[config.mk]
export PLATFORM = asap7
export DESIGN_NAME = dip8_48_check
export DESIGN_NICKNAME = d
export VERILOG_FILES = /design/src/rtl/dip8_48_check.sv
export SDC_FILE = /design/constraint.sdc
export NUM_CORES = 1
export LEC_CHECK = 0
export CAP_MARGIN = 20
export CORE_MARGIN = 0.5
export CORE_UTILIZATION = 60
export CORNER = WC
export DETAILED_ROUTE_END_ITERATION = 10
export DONT_BUFFER_PORTS = 1
export GPL_ROUTABILITY_DRIVEN = 0
export GPL_TIMING_DRIVEN = 0
export MAX_ROUTING_LAYER = M5
export PLACE_DENSITY = 0.78
export RECOVER_POWER = 50
export SLEW_MARGIN = 10
export SYNTH_ARGS = -nofsm -noshare
export SYNTH_HDL_FRONTEND = slang
export SYNTH_SLANG_ARGS = --single-unit
[constraint.sdc]
# times in ps, capacitances in fF
create_clock -name clk -period 1450 [get_ports clk]
set_input_delay 0 -clock clk [delete_from_list [all_inputs] [get_ports clk]]
set_output_delay 0 -clock clk [all_outputs]
set_load 1 [all_outputs]
[src/rtl/dip8_48_check.sv]
// Receive-side DIP8 checker for 48-bit SL3 lane words: recomputes the diagonal
// interleaved parity, flags errored words, counts them and tracks link lock.
module dip8_48_check #(
   parameter int LOCK_GOOD  = 16,
   parameter int WINDOW     = 64,
   parameter int ERR_THRESH = 4,
   parameter int CNT_W      = 16
) (
   input  logic             clk,
   input  logic             arst,
   input  logic             din_valid,
   input  logic [47:0]      din,
   input  logic [7:0]       din_dip,
   input  logic             clr_cnt,
   output logic             dout_valid,
   output logic [47:0]      dout,
   output logic [7:0]       dout_syndrome,
   output logic             dout_err,
   output logic             err_sticky,
   output logic [CNT_W-1:0] err_cnt,
   output logic             locked
);

   localparam int GOOD_W = $clog2(LOCK_GOOD + 1);
   localparam int WIN_W  = $clog2(WINDOW + 1);
   localparam int ERR_W  = $clog2(ERR_THRESH + 1);

   typedef enum logic {
      HUNT   = 1'b0,
      LOCKED = 1'b1
   } state_t;

   state_t            state;
   logic [GOOD_W-1:0] good_run;
   logic [WIN_W-1:0]  win_cnt;
   logic [ERR_W-1:0]  win_err;

   logic [7:0]  par;
   logic        s1_valid;
   logic [47:0] s1_data;
   logic [7:0]  s1_dip;
   logic [7:0]  s1_par;
   logic [7:0]  syndrome;
   logic        word_err;

   // Each parity bit takes exactly one bit from each of the six byte rows, so
   // every bit is a single 6-input XOR.
   for (genvar k = 0; k < 8; k++) begin : g_par
      assign par[k] = din[ 0 + ((k + 1) % 8)] ^
                      din[ 8 + ((k + 2) % 8)] ^
                      din[16 + ((k + 3) % 8)] ^
                      din[24 + ((k + 4) % 8)] ^
                      din[32 + ((k + 5) % 8)] ^
                      din[40 + ((k + 6) % 8)];
   end

   assign syndrome = s1_par ^ s1_dip;
   assign word_err = dout_valid & dout_err;

   always_ff @(posedge clk or posedge arst) begin
      if (arst) begin
         s1_valid <= 1'b0;
         s1_data  <= '0;
         s1_dip   <= '0;
         s1_par   <= '0;
      end else begin
         s1_valid <= din_valid;
         s1_data  <= din;
         s1_dip   <= din_dip;
         s1_par   <= par;
      end
   end

   always_ff @(posedge clk or posedge arst) begin
      if (arst) begin
         dout_valid    <= 1'b0;
         dout          <= '0;
         dout_syndrome <= '0;
         dout_err      <= 1'b0;
      end else begin
         dout_valid    <= s1_valid;
         dout          <= s1_data;
         dout_syndrome <= syndrome;
         dout_err      <= s1_valid & (|syndrome);
      end
   end

   // A clear coinciding with an errored word still records that word.
   always_ff @(posedge clk or posedge arst) begin
      if (arst) begin
         err_cnt    <= '0;
         err_sticky <= 1'b0;
      end else if (clr_cnt) begin
         err_cnt    <= word_err ? CNT_W'(1) : '0;
         err_sticky <= word_err;
      end else if (word_err) begin
         err_sticky <= 1'b1;
         if (err_cnt != {CNT_W{1'b1}}) begin
            err_cnt <= err_cnt + 1'b1;
         end
      end
   end

   always_ff @(posedge clk or posedge arst) begin
      if (arst) begin
         state    <= HUNT;
         locked   <= 1'b0;
         good_run <= '0;
         win_cnt  <= '0;
         win_err  <= '0;
      end else if (dout_valid) begin
         case (state)
            HUNT: begin
               if (dout_err) begin
                  good_run <= '0;
               end else if (good_run == GOOD_W'(LOCK_GOOD - 1)) begin
                  state    <= LOCKED;
                  locked   <= 1'b1;
                  good_run <= '0;
                  win_cnt  <= '0;
                  win_err  <= '0;
               end else begin
                  good_run <= good_run + 1'b1;
               end
            end
            LOCKED: begin
               // The threshold check wins over the window wrap on the last word.
               if (dout_err && (win_err == ERR_W'(ERR_THRESH - 1))) begin
                  state    <= HUNT;
                  locked   <= 1'b0;
                  good_run <= '0;
                  win_cnt  <= '0;
                  win_err  <= '0;
               end else if (win_cnt == WIN_W'(WINDOW - 1)) begin
                  win_cnt <= '0;
                  win_err <= '0;
               end else begin
                  win_cnt <= win_cnt + 1'b1;
                  win_err <= win_err + ERR_W'(dout_err);
               end
            end
            default: begin
               state  <= HUNT;
               locked <= 1'b0;
            end
         endcase
      end
   end

endmodule

==> results of run 1 <==
## stage by stage
stage               hold WS [ps]  setup slack [ps]  cell area [µm²]
floorplan                 -18.86             698.0            97.12
global placement          -18.78             548.4            99.74
detailed placement        -18.79              1008            101.3
CTS                       -123.1              1001            119.5
global route              -68.61             987.6            132.7
finish                    -63.32             995.4            132.7
## cells by family after synthesis
kind of cell | Yosys count | share of synthesized area
XOR/XNOR | 48 | 0.08526
flip-flops | 157 | 0.6591
other | 1 | 0.0004844
AO/OA/AOI/OAI | 50 | 0.06427
buffers and inverters | 166 | 0.09172
AND/OR/NAND/NOR | 89 | 0.09914
## flip-flops by register name, indices dropped and copies added (netlist names)
signal / flops
dout: 48
s1_data: 48
err_cnt: 16
dout_syndrome: 8
s1_dip: 8
s1_par: 8
win_cnt: 7
good_run: 5
win_err: 3
dout_err: 1
dout_valid: 1
err_sticky: 1
locked: 1
s1_valid: 1
state: 1
## per-layer routing
| layer | up-vias | share of wire |
|---|---|---|
| M1 | 2476 | - |
| M2 | 4024 | 0.26 |
| M3 | 1103 | 0.51 |
| M4 | 140 | 0.18 |
| M5 | 0 | 0.048 |
| M6 | 0 | 0 |
| M7 | - | 0 |
## worst max-delay path: cells and delay by family, from the launching register on
kind / cells / cell delay (ps)
buf+inv: 3 / 109
flops: 1 / 127
simple gates: 4 / 181
## final cells by class
class	count	area, µm²
Tie cell	157	6.867
Timing Repair Buffer	359	26.42
Fill cell	377	15.56
Clock buffer	19	3.616
Inverter	147	6.474
Multi-Input combinational cell	187	22.45
Clock inverter	13	2.901
Sequential cell	157	59.52
Buffer	19	1.852
Tap cell	90	2.624
## worst max-delay path by stage
stage	startpoint	to	slack, ps	cells past startpoint
5_1_grt	err_cnt[2]$_DFFE_PP0P_	err_cnt[5]$_DFFE_PP0P_	988	7
3_5_place_dp	err_cnt[1]$_DFFE_PP0P_	err_cnt[2]$_DFFE_PP0P_	1008	7
6_report	err_cnt[1]$_DFFE_PP0P_	err_cnt[9]$_DFFE_PP0P_	995	7
2_1_floorplan	arst	dout[0]$_DFF_PP0_	698	1
3_3_place_gp	arst	s1_data[10]$_DFF_PP0_	548	1
4_1_cts	err_cnt[2]$_DFFE_PP0P_	err_cnt[8]$_DFFE_PP0P_	1001	7
## Yosys cell counts (7+ instances only)
master       instances  share of area
NOR2x1               9         0.0087
OA21x2               7         0.0079
OR4x1               17          0.019
BUFx2               12         0.0097
XOR2x2              16          0.028
AND4x1               9          0.010
AO21x1              14          0.014
OR3x1               20          0.019
DFFASRHQNx1        157           0.66
INVx1              147          0.071
XNOR2x2             32          0.057
AO32x1               8          0.010
## layout by cell type (no fill, tap or decap), types with 2 or more instances in the layout
| master | netlist | final |
|---|---|---|
| INVx6 | 0 | 3 |
| DFFASRHQNx1 | 157 | 157 |
| OAI21x1 | 3 | 3 |
| OA31x2 | 2 | 2 |
| CKINVDCx5p33 | 0 | 4 |
| AOI211x1 | 4 | 4 |
| BUFx2 | 12 | 371 |
| NOR2x1 | 9 | 9 |
| INVx1 | 147 | 146 |
| AO21x1 | 14 | 14 |
| OR2x4 | 2 | 2 |
| AND3x1 | 5 | 5 |
| OR3x1 | 20 | 20 |
| BUFx10 | 0 | 16 |
| XNOR2x2 | 32 | 32 |
| OA211x2 | 6 | 6 |
| CKINVDCx6p67 | 0 | 2 |
| OR4x1 | 17 | 17 |
| OA21x2 | 7 | 7 |
| TIEHIx1 | 1 | 157 |
| AND2x2 | 3 | 3 |
| AND4x1 | 9 | 9 |
| AO32x1 | 8 | 8 |
| BUFx6f | 6 | 6 |
| NOR3x1 | 5 | 5 |
| BUFx4 | 1 | 2 |
| AOI21x1 | 4 | 4 |
| NAND2x1 | 6 | 6 |
| INVx3 | 0 | 2 |
| OR4x2 | 3 | 3 |
| AND5x1 | 4 | 4 |
| XOR2x2 | 16 | 16 |
## power breakdown
| part | switching, mW | internal [mW] | leakage [nW] |
|---|---|---|---|
| registers | 0.00409 | 0.0855 | 371 |
| logic | 0.0192 | 0.0211 | 745 |
| clock network | 0.0464 | 0.0456 | 99.2 |
| total | 0.0697 | 0.152 | 1210 |
==> metrics, run 1 <==
Max-slew headroom=0.2311; Seq/Total Area, Yosys=0.6591; worst endpoint required time=1540 ps; R2R Path Start=err_cnt[1]$_DFFE_PP0P_; global-route wire length before repair=about 2800 µm; total wire length=between 2000 and 3000 µm; vias=~7.7k; wl on M2=~700 µm; DR WL/cell=around 2.4 µm; CTS clock-pin slew for the worst setup and hold paths=roughly 27 ps; type of the tightest min-delay check=in -> reg; Post-Syn Instances=511; DRT Pass-1 Iters=4; final hold slack=-63.32 ps; final hold violations=5; CP most frequent cell=BUFx6f; minimum clock period=roughly 450 ps; via/cell ratio=roughly 6.7; Slew Viols, Final=0; number of clock sinks=157; postcts setup bufs=0; # DRC=0; hold-critical path depth=3; FF-to-FF path depth=7; hold_buf cts=160; Async SR Flop Fraction=1.000; Initial Utilization=0.6089; routed wl M3=between 1000 and 1500 µm; clk buf depth=2; Worst Hold Endpoint=s1_data[35]$_DFF_PP0_; Final Power=0.2231 mW; initial drt markers=about 190; Clock Latency Late Sink=125 ps; slowest stage delay, CP=127 ps; All-Layer GR Usage=0.1655; Primary FF master, synth=DFFASRHQNx1; CTS tree=done; Clock Skews=9.520 ps; Max Cap Violations=0; Die Wd=13.27 µm; setup slack on the worst flop-to-flop path=roughly 1000 ps; type of origin of the critical path=register; Final Util=0.8951; Root Buffer=BUFx4; Static Leak=around 1200 nW; pin count of the biggest net entering global routing=36; number of global-route vias before repair=5,744; number of I/O port buffers=0; # IOs=between 100 and 150; M4 Wirelength=506 µm; global route hottest layer=M3; syn_area_per_cell=0.1767 µm²; Worst-Margin Slew=246.0 ps; Hold Startpoint=din[35]; worst reg2reg path endpoint=err_cnt[9]$_DFFE_PP0P_; CTS buffer count=17; chip height=13.27 µm; Detail Route Antenna Nets=0; Pwr Density=between 1500 and 2000 nW/µm²; count of final setup violators=0; fin cells=1,148; Peak VDD IR=approximately 1.1 mV; Worst setup EP type=register; Critical Path, Cell by Cell=OR4x1, BUFx6f, OR4x1, BUFx6f, NOR2x2, BUFx6f, OR3x1; RSZ-0062 raised after global routing=false; CP arrival=roughly 540 ps; H-Tree Depth=4; Crit Path Max Fanout=10; Fmax=around 2200 MHz; post-CTS sizing=0; Row Count=45; critical path class=reg -> reg; layout cell share with drive strength beyond 1=0.4612; final net count=around 1.1k; Synth Warn #=1; Area Growth Syn to Fin=46.99%; Slowest-stage cell, CP=DFFASRHQNx1; synthesis-stage register bit count=157; failing checks=negative hold slack; crit share post-route=0.3135; GRT M2 Usage=0.2506; setup_tns=0 ps; dpl hpwl=between 1000 and 1500 µm; synthesized cell area=90.29 µm²; status=complete, but fails checks; grt total ovfl=0; M3 Usage GRT=0.2877; die area=roughly 180 µm²; ANT cells=0; M4 Resource Use GR=0.04691; core area=approximately 150 µm²; Inst Count DP=roughly 760; post-synth cell types=35
Power figures use the tool's default switching activity.
==> run 2, diff against run 1 <==
- ABC_AREA: not set -> 1
- clock period: 1450 -> 430 ps (I/O delays scaled with it)
==> metrics, run 2 <==
status=complete, but fails checks (unchanged); failing checks=negative hold slack, max-slew violations, negative setup slack (was negative hold slack); count of final setup violators=3 (was 0); cell with the most instances after synthesis=DFFASRHQNx1 (unchanged); Multi-input gate area=26.00 µm² (was 22.45 µm²); Final Power=0.7514 mW (was 0.2231 mW); CTS tree=done (unchanged); core area=150.2 µm² (was 148.3 µm²); All-Layer GR Usage=0.1701 (was 0.1655); Initial Utilization=0.6151 (was 0.6089); Worst setup EP type=register (unchanged); Synth Warn #=1 (unchanged); Row Count=45 (unchanged); Clock Latency Late Sink=129 ps (was 125 ps); simple-gate share of the synthesized area=0.1010 (was 0.09914); ANT cells=0 (unchanged); grt total ovfl=0 (unchanged); total wire length=2868 µm (was 2774 µm); Max Cap Violations=0 (unchanged); layout cell share with drive strength beyond 1=0.4578 (was 0.4612); CTS clock-pin slew for the worst setup and hold paths=27 ps (about the same); synthesized cell area=92.42 µm² (was 90.29 µm²); DR WL/cell=2.458 µm (was 2.416 µm); Area Growth Syn to Fin=46.33% (was 46.99%); crit share post-route=1.007 (was 0.3135); number of global-route vias before repair=5,644 (was 5,744); dpl cell area=103.3 µm² (was 101.3 µm²); final hold violations=3 (was 5); Primary FF master, synth=DFFASRHQNx1 (unchanged); slowest stage delay, CP=123 ps (was 127 ps); post-CTS sizing=0 (unchanged); syn_area_per_cell=0.1767 µm² (about the same); biggest registers after layout=dout x48, s1_data x48, err_cnt x16 (unchanged); post-synthesis adder-cell area fraction=0 (unchanged); Peak VDD IR=4.126 mV (was 1.055 mV); number of clock sinks=157 (unchanged); Max-slew headroom=-0.1328 (was 0.2311); fin cells=1,167 (was 1,148); critical path class=reg -> reg (unchanged); Synth area leader=DFFASRHQNx1 (unchanged); type of the tightest min-delay check=in -> reg (unchanged); commonest non-fill, non-tap cell in the layout=BUFx2 (unchanged); initial drt markers=209 (was 188); hold-critical path depth=3 (unchanged); CP arrival=520 ps (was 544 ps); CTS buffer count=17 (unchanged); Root Buffer=BUFx4 (unchanged); pre-CTS WS=3.633 ps (was 1008 ps); pin count of the biggest net entering global routing=53 (was 36); die area=179.9 µm² (was 176.0 µm²); # IOs=136 (unchanged); # DRC=0 (unchanged); synthesis-stage register bit count=157 (unchanged); type of origin of the critical path=register (unchanged); dpl hpwl=1019 µm (was 1026 µm); Crit Path Max Fanout=10 (unchanged); global-route wire length before repair=2891 µm (was 2794 µm); Inst Count DP=772 (was 762); Fmax=2310 MHz (was 2200 MHz); post-synth cell types=27 (was 35); most frequent cells in the layout=BUFx2 (365), DFFASRHQNx1 (157), TIEHIx1 (157) (was BUFx2 (371), DFFASRHQNx1 (157), TIEHIx1 (157)); final hold slack=-66.08 ps (was -63.32 ps); register area=59.52 µm² (unchanged); Final Util=0.9001 (was 0.8951); Clock Skews=10.74 ps (was 9.520 ps); fin area=135.2 µm² (was 132.7 µm²); Critical Path, Cell by Cell=NOR2x2, NAND2x2, NOR2x2, NAND2x2, NAND3x2, BUFx6f, OAI22x1 (was OR4x1, BUFx6f, OR4x1, BUFx6f, NOR2x2, BUFx6f, OR3x1); post-synthesis compound-gate area fraction=0.07146 (was 0.06427); Seq/Total Area, Yosys=0.6440 (was 0.6591); DRT Pass-1 Iters=4 (unchanged); via/cell ratio=6.638 (was 6.745); Slew Viols, Final=105 (was 0); chip height=13.41 µm (was 13.27 µm); largest family of logic cells by synthesized area=XOR/XNOR gates (was simple AND/OR/NAND/NOR gates); Worst-Margin Slew=362.5 ps (was 246.0 ps); area share of the largest cell type after synthesis=0.6440 (was 0.6591); Die Wd=13.41 µm (was 13.27 µm); setup_tns=-4.779 ps (was 0 ps); Async SR Flop Fraction=1.000 (unchanged); Post-Syn Instances=523 (was 511); final net count=1,125 (was 1,105); XOR/XNOR Fraction of Synth Area=0.1076 (was 0.08526); worst endpoint required time=517 ps (was 1540 ps); FF-to-FF path depth=7 (unchanged); Static Leak=1228 nW (was 1215 nW); H-Tree Depth=4 (unchanged); number of I/O port buffers=0 (unchanged); top post-synthesis cells by count=DFFASRHQNx1 (157), INVx1 (144), XOR2x2 (56) (was DFFASRHQNx1 (157), INVx1 (147), XNOR2x2 (32)); vias=7,747 (was 7,743); fillcell total=355 (was 377); setup ws final=-2.894 ps (was 995.4 ps); Detail Route Antenna Nets=0 (unchanged); Pwr Density=5556 nW/µm² (was 1681 nW/µm²); clk buf depth=2 (unchanged); Slowest-stage cell, CP=DFFASRHQNx1 (unchanged); minimum clock period=432.9 ps (was 454.6 ps); largest cells by area after synthesis=DFFASRHQNx1 (64%), XOR2x2 (9.7%), INVx1 (6.8%) (was DFFASRHQNx1 (66%), INVx1 (7.1%), XNOR2x2 (5.7%))
## run 2: layout make-up
| cell class | instances | share of cell area |
|---|---|---|
| tie | 157 | 0.05078 |
| multi-input combinational | 214 | 0.1922 |
| buffer | 6 | 0.004204 |
| timing repair buffer | 366 | 0.2001 |
| inverter | 146 | 0.04797 |
| clock inverter | 14 | 0.02038 |
| sequential | 157 | 0.4401 |
| clock buffer | 17 | 0.02490 |
| tap | 90 | 0.01940 |
## run 2: critical path, delay by kind of cell (launching register included)
family          cells  cell delay (ps)
buf+inv             1               45
compound gates      1               25
simple gates        5              199
flops               1              123
## run 2: routing by layer
| layer | global-route usage | routed length (µm) | vias up |
|---|---|---|---|
| M6 | - | 0 | 0 |
| M1 | - | - | 2442 |
| M5 | 0.04029 | 148 | 0 |
| M2 | 0.2721 | 730 | 3991 |
| M3 | 0.2840 | 1430 | 1160 |
| M7 | - | 0 | - |
| M4 | 0.04332 | 558 | 154 |
## run 2: cells by family after synthesis
family / Yosys count
simple gates: 95
other cells: 1
compound gates: 56
xor+xnor: 62
buf+inv: 152
flops: 157
## run 2: timing repair
item / 4_1_cts / 5_1_grt
setup buffers: 1 / 3
hold endpoints to repair: 238 / 60
pin swaps: 2 / 1
gates cloned: 0 / 1
hold buffers: 163 / 196
setup endpoints to repair: 1 / 13
## run 2: where the power goes
part	total, mW	internal [mW]	switching, mW
logic	0.143	0.0729	0.0690
clock network	0.305	0.147	0.158
registers	0.304	0.289	0.0145
## run 2: path summary, 6_finish.rpt
| kind | slack, ps | startpoint | endpoint |
|---|---|---|---|
| worst min-delay path | -66 | din[42] | s1_data[42]$_DFF_PP0_ |
| min in group asynchronous | 21 | arst | win_cnt[6]$_DFFE_PP0P_ |
| worst min register to register | 63 | s1_data[41]$_DFF_PP0_ | dout[41]$_DFF_PP0_ |
| worst max-delay path | -3 | err_cnt[1]$_DFFE_PP0P_ | err_cnt[3]$_DFFE_PP0P_ |
| max in group asynchronous | 119 | arst | s1_data[30]$_DFF_PP0_ |
| worst max register to register | -3 | err_cnt[1]$_DFFE_PP0P_ | err_cnt[3]$_DFFE_PP0P_ |
==> run 3, diff against run 2 <==
- SKIP_LAST_GASP: not set -> 1
==> metrics, run 3 (synthesis gave the netlist of run 2 again) <==
status=complete, but fails checks (unchanged); failing checks=negative hold slack, max-slew violations (was negative hold slack, max-slew violations, negative setup slack); post-CTS sizing=0 (unchanged); Slowest-stage cell, CP=DFFASRHQNx1 (unchanged); type of the tightest min-delay check=in -> reg (unchanged); layout cell share with drive strength beyond 1=0.4578 (unchanged); M4 Wirelength=525 µm (was 558 µm); minimum clock period=426.7 ps (was 432.9 ps); grt total ovfl=0 (unchanged); slowest stage delay, CP=133 ps (was 123 ps); ANT cells=0 (unchanged); final hold violations=4 (was 3); H-Tree Depth=4 (unchanged); CP delay by family, top=simple AND/OR/NAND/NOR gates (unchanged); final hold slack=-67.31 ps (was -66.08 ps); # IOs=136 (unchanged); CP arrival=512 ps (was 520 ps); Detail Route Antenna Nets=0 (unchanged); Static Leak=1220 nW (was 1228 nW); vias=7,621 (was 7,747); Pwr Density=5565 nW/µm² (was 5556 nW/µm²); buffers and inverters on the worst path=1 (unchanged); fin cells=1,167 (unchanged); most frequent cells in the layout=BUFx2 (365), DFFASRHQNx1 (157), TIEHIx1 (157) (unchanged); critical path class=reg -> reg (unchanged); clk buf depth=2 (unchanged); core area=150.2 µm² (unchanged); Final Util=0.8978 (was 0.9001); DRT Pass-1 Iters=4 (unchanged); commonest non-fill, non-tap cell in the layout=BUFx2 (unchanged); Clock Skews=10.20 ps (was 10.74 ps); Root Buffer=BUFx4 (unchanged); Area Growth Syn to Fin=45.95% (was 46.33%); number of I/O port buffers=0 (unchanged); chip height=13.41 µm (unchanged); wl on M2=746 µm (was 730 µm); Critical Path, Cell by Cell=NOR2x2, NAND2x2, NOR2x2, NAND2x2, NAND3x2, BUFx6f, OAI22x1 (unchanged); Slew Viols, Final=105 (unchanged); Initial Utilization=0.6151 (unchanged); Worst setup EP type=register (unchanged); crit share post-route=0.9924 (was 1.007); Peak VDD IR=3.241 mV (was 4.126 mV); pin count of the biggest net entering global routing=53 (unchanged); Die Wd=13.41 µm (unchanged); dpl cell area=103.3 µm² (unchanged); Hold Startpoint=din[23] (was din[42]); R2R Path Start=err_cnt[7]$_DFFE_PP0P_ (was err_cnt[1]$_DFFE_PP0P_); setup_tns=0 ps (was -4.779 ps); type of origin of the critical path=register (unchanged); Final Power=0.7506 mW (was 0.7514 mW); routed wl M3=1431 µm (was 1430 µm); worst endpoint required time=516 ps (was 517 ps); global-route wire length before repair=2914 µm (was 2891 µm); CTS buffer count=17 (unchanged); dpl hpwl=1019 µm (unchanged); All-Layer GR Usage=0.1725 (was 0.1701); die area=179.9 µm² (unchanged); total wire length=2831 µm (was 2868 µm); count of final setup violators=0 (was 3); Clock Latency Late Sink=129 ps (about the same); CTS tree=done (unchanged); final net count=1,125 (unchanged); via/cell ratio=6.530 (was 6.638); fin area=134.9 µm² (was 135.2 µm²); CP startpoint=err_cnt[7]$_DFFE_PP0P_ (was err_cnt[1]$_DFFE_PP0P_); # DRC=0 (unchanged); number of global-route vias before repair=5,674 (was 5,644); CTS clock-pin slew for the worst setup and hold paths=26 ps (was 27 ps); DR WL/cell=2.426 µm (was 2.458 µm); Worst-Margin Slew=351.1 ps (was 362.5 ps); Row Count=45 (unchanged); initial drt markers=268 (was 209); number of clock sinks=157 (unchanged); Crit Path Max Fanout=10 (unchanged); Max Cap Violations=0 (unchanged); Max-slew headroom=-0.09731 (was -0.1328); Inst Count DP=772 (unchanged); Fmax=2343 MHz (was 2310 MHz); biggest registers after layout=dout x48, s1_data x48, err_cnt x16 (unchanged)
## run 3: changes by cell type in the layout (fill, tap and decap cells not counted)
| cell | change |
|---|---|
| BUFx24 | -1 |
| BUFx3 | +1 |
## run 3: worst min-delay path, cell delays in order
cell and delay [ps]:
BUFx2 23, BUFx2 29, BUFx2 29
## run 3: path summary, 6_finish.rpt
path | end | slack (ps) | cells past startpoint
max in group asynchronous | dout[12]$_DFF_PP0_ | 75 | 8
min in group asynchronous | win_cnt[6]$_DFFE_PP0P_ | 23 | 7
hold reg to reg | dout[6]$_DFF_PP0_ | 64 | 1
setup / recovery | err_cnt[1]$_DFFE_PP0P_ | 3 | 7
hold / removal | s1_data[23]$_DFF_PP0_ | -67 | 3
setup reg to reg | err_cnt[1]$_DFFE_PP0P_ | 3 | 7
## run 3: metal layers
metal  part of all wire  global-route usage  vias up
M4                 0.19             0.04846      134
M1                    -                   -     2442
M5                0.045             0.03726        0
M2                 0.26              0.2731     3968
M6                    0                   -        0
M7                    0                   -        -
M3                 0.51              0.2894     1077
## run 3: final cells by class
| type | instances | area (µm²) |
|---|---|---|
| plain buffers | 6 | 0.5686 |
| clock buffers | 17 | 3.368 |
| clock inverters | 14 | 2.756 |
| fillers | 369 | 15.35 |
| inverters | 146 | 6.488 |
| multi-input cells | 214 | 26.00 |
| flip-flops and latches | 157 | 59.52 |
| well taps | 90 | 2.624 |
| tie cells | 157 | 6.867 |
| repair buffers | 366 | 26.71 |
## run 3: metrics by stage
stage | worst slack [ps] | hold WS [ps]
floorplan | 36.05 | -18.86
detailed placement | 3.633 | -18.77
global placement | -11.13 | -18.78
CTS | -0.3195 | -122.5
global route | -10.24 | -74.10
finish | 3.269 | -67.31
## run 3: where the power goes
group / internal (mW) / switching [mW] / total, mW
Clock: 0.146 / 0.158 / 0.305
Combinational: 0.0719 / 0.0688 / 0.141
Sequential: 0.289 / 0.0149 / 0.304
Total: 0.508 / 0.242 / 0.751
## run 3: timing repair
item | in CTS | in global routing
setup buffers | 1 | 3
gates cloned | 0 | 1
hold endpoints to repair | 238 | 61
endpoints found under the setup margin | 1 | 13
hold buffers | 162 | 197
pin swaps | 1 | 1
